**src/rtl/counter_updown_mod_pkg.sv**
```systemverilog
// Shared constants and helpers for the modulo-N up/down counter and its prescaler.
package counter_updown_mod_pkg;

  localparam int MODE_WRAP = 0;
  localparam int MODE_SAT  = 1;

  // Smallest r with 2**r >= v; used to size the prescaler register.
  function automatic int clog2(input int v);
    int r;
    r = 0;
    for (int i = 0; i < 32; i++) begin
      if ((1 << r) < v) r++;
    end
    return r;
  endfunction

endpackage

```
**src/rtl/counter_updown_mod_tick_prescaler.sv**
```systemverilog
// Clock-enable prescaler: emits tick on every PRESCALE-th enabled cycle.
module tick_prescaler
  import counter_updown_mod_pkg::*;
#(
  parameter int PRESCALE = 1
) (
  input  logic clk,
  input  logic rst,
  input  logic clr,
  input  logic en,
  output logic tick
);

  localparam int PW = (PRESCALE > 1) ? clog2(PRESCALE) : 1;
  localparam logic [PW-1:0] LAST = PW'(PRESCALE - 1);

  logic [PW-1:0] pre_q, pre_d;

  // en=0 freezes the phase so a paused count resumes mid-prescale.
  always_comb begin
    pre_d = pre_q;
    if (clr) begin
      pre_d = '0;
    end else if (en) begin
      pre_d = (pre_q == LAST) ? '0 : pre_q + PW'(1);
    end
  end

  always_ff @(posedge clk) begin
    if (rst) begin
      pre_q <= '0;
    end else begin
      pre_q <= pre_d;
    end
  end

  assign tick = en && (pre_q == LAST);

endmodule

```
**src/rtl/counter_updown_mod.sv**
```systemverilog
// Parametrised modulo-N up/down counter with load/clear, wrap or saturate, and event flags.
module counter_updown_mod
  import counter_updown_mod_pkg::*;
#(
  parameter int WIDTH    = 4,
  parameter int MODULUS  = 16,
  parameter int PRESCALE = 1,
  parameter int SATURATE = 0
) (
  input  logic             clk,
  input  logic             rst,
  input  logic             en,
  input  logic             up,
  input  logic             load,
  input  logic [WIDTH-1:0] load_val,
  input  logic             clr,
  input  logic             ovf_clr,
  output logic [WIDTH-1:0] count,
  output logic             tc,
  output logic             evt,
  output logic             ovf
);

  localparam logic [WIDTH-1:0] MAX = WIDTH'(MODULUS - 1);
  localparam bit SAT = (SATURATE == MODE_SAT);

  logic [WIDTH-1:0] count_q, count_d;
  logic             evt_q, evt_d;
  logic             ovf_q, ovf_d;
  logic             step;

  // Load restarts the prescale phase just like clear does.
  tick_prescaler #(
    .PRESCALE(PRESCALE)
  ) u_prescaler (
    .clk (clk),
    .rst (rst),
    .clr (clr || load),
    .en  (en),
    .tick(step)
  );

  always_comb begin
    count_d = count_q;
    evt_d   = 1'b0;
    ovf_d   = ovf_q;
    if (clr) begin
      count_d = '0;
      ovf_d   = 1'b0;
    end else if (load) begin
      count_d = (load_val > MAX) ? MAX : load_val;
      if (ovf_clr) ovf_d = 1'b0;
    end else begin
      if (ovf_clr) ovf_d = 1'b0;
      // A boundary step sets ovf after the clear above, so set wins.
      if (step) begin
        if (up) begin
          if (count_q == MAX) begin
            count_d = SAT ? count_q : '0;
            evt_d   = 1'b1;
            ovf_d   = 1'b1;
          end else begin
            count_d = count_q + WIDTH'(1);
          end
        end else begin
          if (count_q == '0) begin
            count_d = SAT ? count_q : MAX;
            evt_d   = 1'b1;
            ovf_d   = 1'b1;
          end else begin
            count_d = count_q - WIDTH'(1);
          end
        end
      end
    end
  end

  always_ff @(posedge clk) begin
    if (rst) begin
      count_q <= '0;
      evt_q   <= 1'b0;
      ovf_q   <= 1'b0;
    end else begin
      count_q <= count_d;
      evt_q   <= evt_d;
      ovf_q   <= ovf_d;
    end
  end

  assign count = count_q;
  assign evt   = evt_q;
  assign ovf   = ovf_q;
  assign tc    = (up && (count_q == MAX)) || (!up && (count_q == '0));

endmodule

```
**config.mk**
```make
export PLATFORM = asap7
export DESIGN_NAME = counter_updown_mod
export DESIGN_NICKNAME = d
export VERILOG_FILES = /design/src/rtl/counter_updown_mod_pkg.sv /design/src/rtl/counter_updown_mod_tick_prescaler.sv /design/src/rtl/counter_updown_mod.sv
export SDC_FILE = /design/constraint.sdc
export NUM_CORES = 1
export LEC_CHECK = 0
export ABC_AREA = 1
export BUFFER_PORTS_ARGS = -buffer_cell BUFx2_ASAP7_75t_R
export CORE_AREA = 1.2 1.2 5.3 5.5
export CORNER = TC
export CTS_BUF_LIST = BUFx2_ASAP7_75t_R
export DETAILED_ROUTE_END_ITERATION = 7
export DIE_AREA = 0 0 6.5 6.7
export PLACE_DENSITY = 0.84
export SETUP_SLACK_MARGIN = 15.0
export SLEW_MARGIN = 10
export SYNTH_ARGS = -nofsm -noshare
export SYNTH_HDL_FRONTEND = slang
export SYNTH_SLANG_ARGS = --single-unit
```
**constraint.sdc**
```tcl
# times in ps, capacitances in fF
create_clock -name clk -period 188 [get_ports clk]
set_clock_uncertainty 20 [all_clocks]
set_input_delay 18.8 -clock clk [delete_from_list [all_inputs] [get_ports clk]]
set_output_delay 18.8 -clock clk [all_outputs]
set_load 5 [all_outputs]
```
==> key figures, run 1 <==
Status
  – Outcome: finished with violations
  – Failing checks: setup timing

Global routing
  – First-pass GRT wire length: 282 µm
  – Largest net degree at the start of global routing: 6
  – GR Overflow Total: 0
  – M3 Track Usage GR: 0.121
  – GRT Util Overall: 0.0521
  – Global routing usage on M2: 0.0837
  – Layer with the highest usage: M3
  – Vias in the first global route: 723
  – M4 Use GR: 0.0194

Clock tree
  – Clock Path Buffers: 2
  – Latest clock arrival within the worst-skew pair: 35 ps
  – CTS buffer count: 3
  – Number of H-tree levels: 1
  – Root buffer selected by CTS: BUFx2
  – Clk sinks: 6
  – CTS clock-pin slew for the worst setup and hold paths: 15 ps
  – CTS tree: done

Routing
  – Wire per inst: 1.18 µm
  – Routed vias: 654
  – # DRC: 0
  – Initial DRC count: 4
  – Post-detailed-route count of antenna-violating nets: 0
  – Total Routed Length: 162 µm
  – Drt pass-1 iters: 2
  – Routed vias/inst: 4.77

Yosys
  – Avg Inst Size Synth: 0.112 µm²
  – Netlist Area Pre-Place: 7.07 µm²
  – #FFs+latches synth: 6
  – Synthesized-area fraction occupied by adder cells: 0
  – Top cells by area, synth: DFFHQNx1 (25%), AOI21x1 (16%), NAND2x1 (7.4%), NOR2x1 (7.4%), INVx1 (6.2%)
  – Yosys warns: 1
  – Cell count after synthesis: 63
  – Asr flop ratio synth: 0
  – Area fraction in compound gates after synthesis: 0.280
  – Main combinational cell family by area after synthesis: simple AND/OR/NAND/NOR gates
  – Synth top cells by count: AOI21x1 (10), INVx1 (10), DFFHQNx1 (6), NAND2x1 (6), NOR2x1 (6)
  – Largest area contributor in the netlist: DFFHQNx1
  – Area share of xor/xnor cells in the synthesized design: 0
  – Synth top area share: 0.247
  – Post-synthesis simple-gate area fraction: 0.340
  – Post-synth cell types: 21
  – Synth Net Count: 74
  – Seq/Total Area, Yosys: 0.247
  – Top_reg_cell synth: DFFHQNx1

Die
  – Die X: 6.50 µm
  – Core box area: 16.4 µm²
  – DIE AREA: 43.6 µm²
  – # rows: 15
  – Die height: 6.70 µm
  – Initial Util: 0.431
  – I/O pin cnt: 18

Run
  – Max-cap violations: 0

Finish
  – Share of cells above drive strength 1: 0.598
  – Multi-input logic area: 4.51 µm²
  – Non-Filler Instances: 137
  – Nets: 119
  – Synthesis-to-layout area growth: 70.3%
  – Fillers: 85
  – ANT cells: 0
  – Sequential cell area: 1.78 µm²

Worst setup path
  – CP Cell Sequence: NAND2x2, NOR2x2, NOR2x1, AO21x2, INVx2, BUFx6f
  – Reg2reg path depth: 7
  – Critical path's largest stage delay: 69 ps
  – Worst Path Class, Setup: flip-flop to output pin
  – Worst path arrival time: 205 ps
  – Startpoint class of the critical path: flip-flop
  – Slowest stage cell on the critical path: DFFHQNx1
  – Worst-path fanout max: 3
  – Endpoint class of the critical path: output pin
  – Data required, critical path: 149 ps

STA
  – Final TNS setup: -229 ps
  – Fmax achieved: 4.10 GHz
  – Setup ws final: -56.1 ps
  – Final Max Slew Viols: 0
  – Hold_ws: 0.941 ps
  – Final Hold Fails: 0
  – Tcrit/Tclk final: 1.30
  – # setup viols final: 11
  – Worst-Margin Slew: 54.7 ps
  – Max_slew headroom: 0.829
  – Final min period: 244 ps
  – RSZ-0062 raised after global routing: yes

Placed design
  – Post-DP HPWL: 124 µm
  – # port buffers: 17
  – GP Congestion: 0.463
  – Cells after DPL: 120
  – Place WS: -29.4 ps

Power and ir drop
  – Final Power: 0.125 mW
  – Leak Pwr: 12.1 nW
  – Pwr/cell area: 10,400 nW/µm²
  – Peak VDD IR: 0.00268 V

Worst hold path
  – WHS Path Cells: 4
  – Hold Path Class: input port to flip-flop
[repair_timing]
| item | CTS | global route |
|---|---|---|
| gates cloned | 0 | 0 |
| setup buffers | 8 | 5 |
| pin swaps | 7 | 3 |
| resized for setup | 24 | 2 |
| endpoints found under the setup margin | 12 | 12 |
| endpoints found under the hold margin | 5 | 0 |
| hold buffers | 6 | 0 |
[routing by layer]
layer,wire length [µm],share of wire
M7,0,0
M6,0,0
M5,12,0.074
M4,11,0.068
M3,83,0.51
M2,54,0.33
[worst max-delay path: cells and delay by family (launching register included)]
kind,cells,cell delay (ps)
AOI/OAI and AO/OA,1,20
buffers and inverters,2,26
DFF,1,69
and+or+nand+nor,3,53
[area by class of cell]
class                           count  share of cell area
Clock buffer                        4              0.0242
Inverter                           14              0.0678
Multi-Input combinational cell     41               0.374
Sequential cell                     6               0.148
Tap cell                           30              0.0726
Timing Repair Buffer               42               0.314
[flip-flops by register name (all words and copies together) (netlist names)]
| signal | count |
|---|---|
| evt | 1 |
| count | 4 |
| ovf | 1 |
[final timing paths]
path	startpoint	endpoint	slack [ps]
setup reg to reg	count[1]$_SDFFE_PP0P_	count[2]$_SDFFE_PP0P_	-36
hold / removal	ovf_clr	ovf$_SDFF_PP0_	0.9
setup / recovery	count[1]$_SDFFE_PP0P_	tc	-56
hold reg to reg	ovf$_SDFF_PP0_	ovf$_SDFF_PP0_	47
[where the power goes]
group	internal, mW	switching (mW)
clock	0.0213	0.0146
combinational	0.0241	0.0234
sequential	0.0399	0.00183
[per-stage QoR]
| step | cell area [µm²] | util |
|---|---|---|
| 2_1_floorplan | 7.12 | - |
| 3_3_place_gp | 10.1 | 0.613 |
| 3_5_place_dp | 10.1 | 0.613 |
| 4_1_cts | 12.0 | 0.732 |
| 5_1_grt | 12.0 | 0.734 |
| 6_report | 12.0 | 0.734 |
[cell usage in the layout, fill, tap and decap left out, drive strengths merged]
cell type / Yosys / final
BUF: 2 / 46
INV: 14 / 14
AOI21: 10 / 10
NOR2: 8 / 8
NAND2: 8 / 8
DFFHQN: 6 / 6
AND3: 4 / 4
OAI21: 3 / 3
OR3: 2 / 2
AO21: 2 / 2
OR2: 1 / 1
OA21: 1 / 1
AOI211: 1 / 1
NOR3: 1 / 1
[kinds of logic after synthesis]
family / count (synthesis)
flip-flops: 6
buffers and inverters: 16
AO/OA/AOI/OAI: 17
AND/OR/NAND/NOR: 24
Power figures use the tool's default switching activity.
==> run 2: changes to the inputs <==
Settings changed: RECOVER_POWER set to 100.
==> run 2 against run 1 <==
Compared with the run above:
- the run still ends with setup timing unresolved
- core utilization decreased by 0.089 points
- sequential share of layout area barely moved
- via count did not move
- count of clock-buffer cells in the layout is the same
- wire length did not move
- die area unchanged
==> key figures, run 2 (synthesis results as in run 1) <==
Status
  – Failing checks: setup timing
  – Outcome: finished with violations

Clock tree
  – Clk sinks: 6 (unchanged)
  – CTS clock-pin slew for the worst setup and hold paths: 15 ps (about the same)
  – Latest clock arrival within the worst-skew pair: 35 ps (about the same)
  – Clock Path Buffers: 2 (unchanged)
  – Number of H-tree levels: 1 (unchanged)
  – Root buffer selected by CTS: BUFx2
  – CTS tree: done
  – CTS buffer count: 3 (unchanged)

STA
  – Final TNS setup: -229 ps (+0.00300 ps)
  – Fmax achieved: 4.10 GHz (unchanged)
  – Final Hold Fails: 0 (unchanged)
  – Final Max Slew Viols: 0 (unchanged)
  – Max_slew headroom: 0.829 (unchanged)
  – Hold_ws: 0.941 ps (unchanged)
  – Worst-Margin Slew: 54.7 ps (unchanged)
  – RSZ-0062 raised after global routing: yes
  – Tcrit/Tclk final: 1.30 (unchanged)
  – Final min period: 244 ps (unchanged)
  – Setup ws final: -56.1 ps (unchanged)
  – # setup viols final: 11 (unchanged)

Worst setup path
  – End of the worst register-to-register path: count[2]$_SDFFE_PP0P_
  – Endpoint class of the critical path: output pin
  – Worst path arrival time: 205 ps (about the same)
  – Worst Path Class, Setup: flip-flop to output pin
  – Critical path's largest stage delay: 69 ps (about the same)
  – Data required, critical path: 149 ps (about the same)
  – Slowest stage cell on the critical path: DFFHQNx1
  – CP Cell Sequence: NAND2x2, NOR2x2, NOR2x1, AO21x2, INVx2, BUFx6f
  – Reg2reg start: count[1]$_SDFFE_PP0P_
  – Reg2reg path depth: 7 (unchanged)
  – Startpoint class of the critical path: flip-flop
  – Worst reg2reg setup slack: -36 ps (about the same)
  – Worst-path fanout max: 3 (unchanged)

Worst hold path
  – WHS Path Cells: 4 (unchanged)
  – Worst hold start: ovf_clr
  – Worst Hold End: ovf$_SDFF_PP0_
  – Hold Path Class: input port to flip-flop

Placed design
  – # port buffers: 17 (unchanged)
  – Post-DP HPWL: 124 µm (unchanged)
  – Cells after DPL: 120 (unchanged)
  – GP Congestion: 0.463 (unchanged)

Power and ir drop
  – Final Power: 0.125 mW (about the same)
  – Cell Int Power: 0.0853 mW (about the same)
  – Leak Pwr: 12.0 nW (-0.52%)
  – Clock share of power: 0.287 (about the same)
  – Gate power share: 0.379 (about the same)
  – Reg power frac: 0.334 (about the same)
  – Pwr/cell area: 10,400 nW/µm² (about the same)
  – Psw: 0.0399 mW (about the same)
  – Switching Share: 0.319 (about the same)
  – Peak VDD IR: 0.00268 V (about the same)

Routing
  – Total Routed Length: 162 µm (unchanged)
  – Routed wl M4: 11 µm (unchanged)
  – Wire per inst: 1.18 µm (unchanged)
  – Top layer used by detailed routing: M5
  – # DRC: 0 (unchanged)
  – Drt pass-1 iters: 2 (unchanged)
  – Post-detailed-route count of antenna-violating nets: 0 (unchanged)
  – Routed vias/inst: 4.77 (unchanged)
  – Routed length on M3: 83 µm (unchanged)
  – Initial DRC count: 4 (unchanged)
  – Routed vias: 654 (unchanged)
  – Wire length on M2: 54 µm (unchanged)

Die
  – Initial Util: 0.431 (unchanged)
  – # rows: 15 (unchanged)
  – Core box area: 16.4 µm² (unchanged)
  – DIE AREA: 43.6 µm² (unchanged)
  – Die height: 6.70 µm (unchanged)
  – Die X: 6.50 µm (unchanged)
  – I/O pin cnt: 18 (unchanged)

Finish
  – ANT cells: 0 (unchanged)
  – Nets: 119 (unchanged)
  – Non-Filler Instances: 137 (unchanged)
  – Sequential cell area: 1.78 µm² (unchanged)
  – Synthesis-to-layout area growth: 70.1%
  – Most frequent cells in the layout: BUFx2 (22), BUFx3 (18), AOI21x1 (10)
  – Fillers: 86 (+1.2%)
  – Share of cells above drive strength 1: 0.598 (unchanged)
  – Max reg flops: 4 (unchanged)
  – Most common cell after layout, fill and taps aside: BUFx2
  – Multi-input logic area: 4.51 µm² (unchanged)

Global routing
  – GRT Util Overall: 0.0521 (unchanged)
  – First-pass GRT wire length: 282 µm (unchanged)
  – Largest net degree at the start of global routing: 6 (unchanged)
  – Vias in the first global route: 723 (unchanged)
  – GR Overflow Total: 0 (unchanged)

Run
  – Max-cap violations: 0 (unchanged)
[run 2: layout make-up]
class / count / share of cell area
Inverter: 14 / 0.0679
Multi-Input combinational cell: 41 / 0.375
Clock buffer: 4 / 0.0242
Tap cell: 30 / 0.0727
Sequential cell: 6 / 0.148
Timing Repair Buffer: 42 / 0.313
[run 2: power by group through the flow]
| stage | clock [mW] | combinational, mW | sequential, mW |
|---|---|---|---|
| 2_1_floorplan | 0 | 0.0235 | 0.0430 |
| 3_3_place_gp | 0 | 0.0367 | 0.0427 |
| 3_5_place_dp | 0 | 0.0372 | 0.0428 |
| 4_1_cts | 0.0361 | 0.0473 | 0.0418 |
| 5_1_grt | 0.0377 | 0.0497 | 0.0418 |
| 6_report | 0.0359 | 0.0475 | 0.0417 |
[run 2: how the worst max path moves through the flow]
| stage | from | endpoint | slack, ps |
|---|---|---|---|
| 2_1_floorplan | count[0]$_SDFFE_PP0P_ | count[1]$_SDFFE_PP0P_ | -17 |
| 3_3_place_gp | count[1]$_SDFFE_PP0P_ | tc | -25 |
| 3_5_place_dp | count[1]$_SDFFE_PP0P_ | tc | -29 |
| 4_1_cts | count[1]$_SDFFE_PP0P_ | tc | -56 |
| 5_1_grt | count[0]$_SDFFE_PP0P_ | tc | -64 |
| 6_report | count[1]$_SDFFE_PP0P_ | tc | -56 |
[run 2: metrics by stage]
stage               setup slack [ps]  utilization  area, µm²
detailed placement             -29.4        0.613       10.1
global placement               -24.7        0.613       10.1
CTS                            -56.1        0.732       12.0
global route                   -64.1        0.733       12.0
finish                         -56.1        0.733       12.0
floorplan                      -16.8            -       7.12
[run 2: worst max-delay path: cells and delay by family, from the launching register on]
family / cells / cell delay, ps
flops: 1 / 69
simple gates: 3 / 53
buf+inv: 2 / 26
compound gates: 1 / 20
[run 2: timing repair]
item                                    CTS  global route
resized for setup                        24             2
hold buffers                              6             0
endpoints found under the hold margin     5             0
endpoints found under the setup margin   12            12
cloned                                    0             0
setup buffers                             8             5
pin swaps                                 7             3
[run 2: per-layer routing]
| layer | vias up | track usage |
|---|---|---|
| M6 | 0 | 0 |
| M1 | 285 | - |
| M2 | 332 | 0.0837 |
| M3 | 25 | 0.121 |
| M7 | - | 0 |
| M4 | 12 | 0.0194 |
| M5 | 0 | 0.0288 |
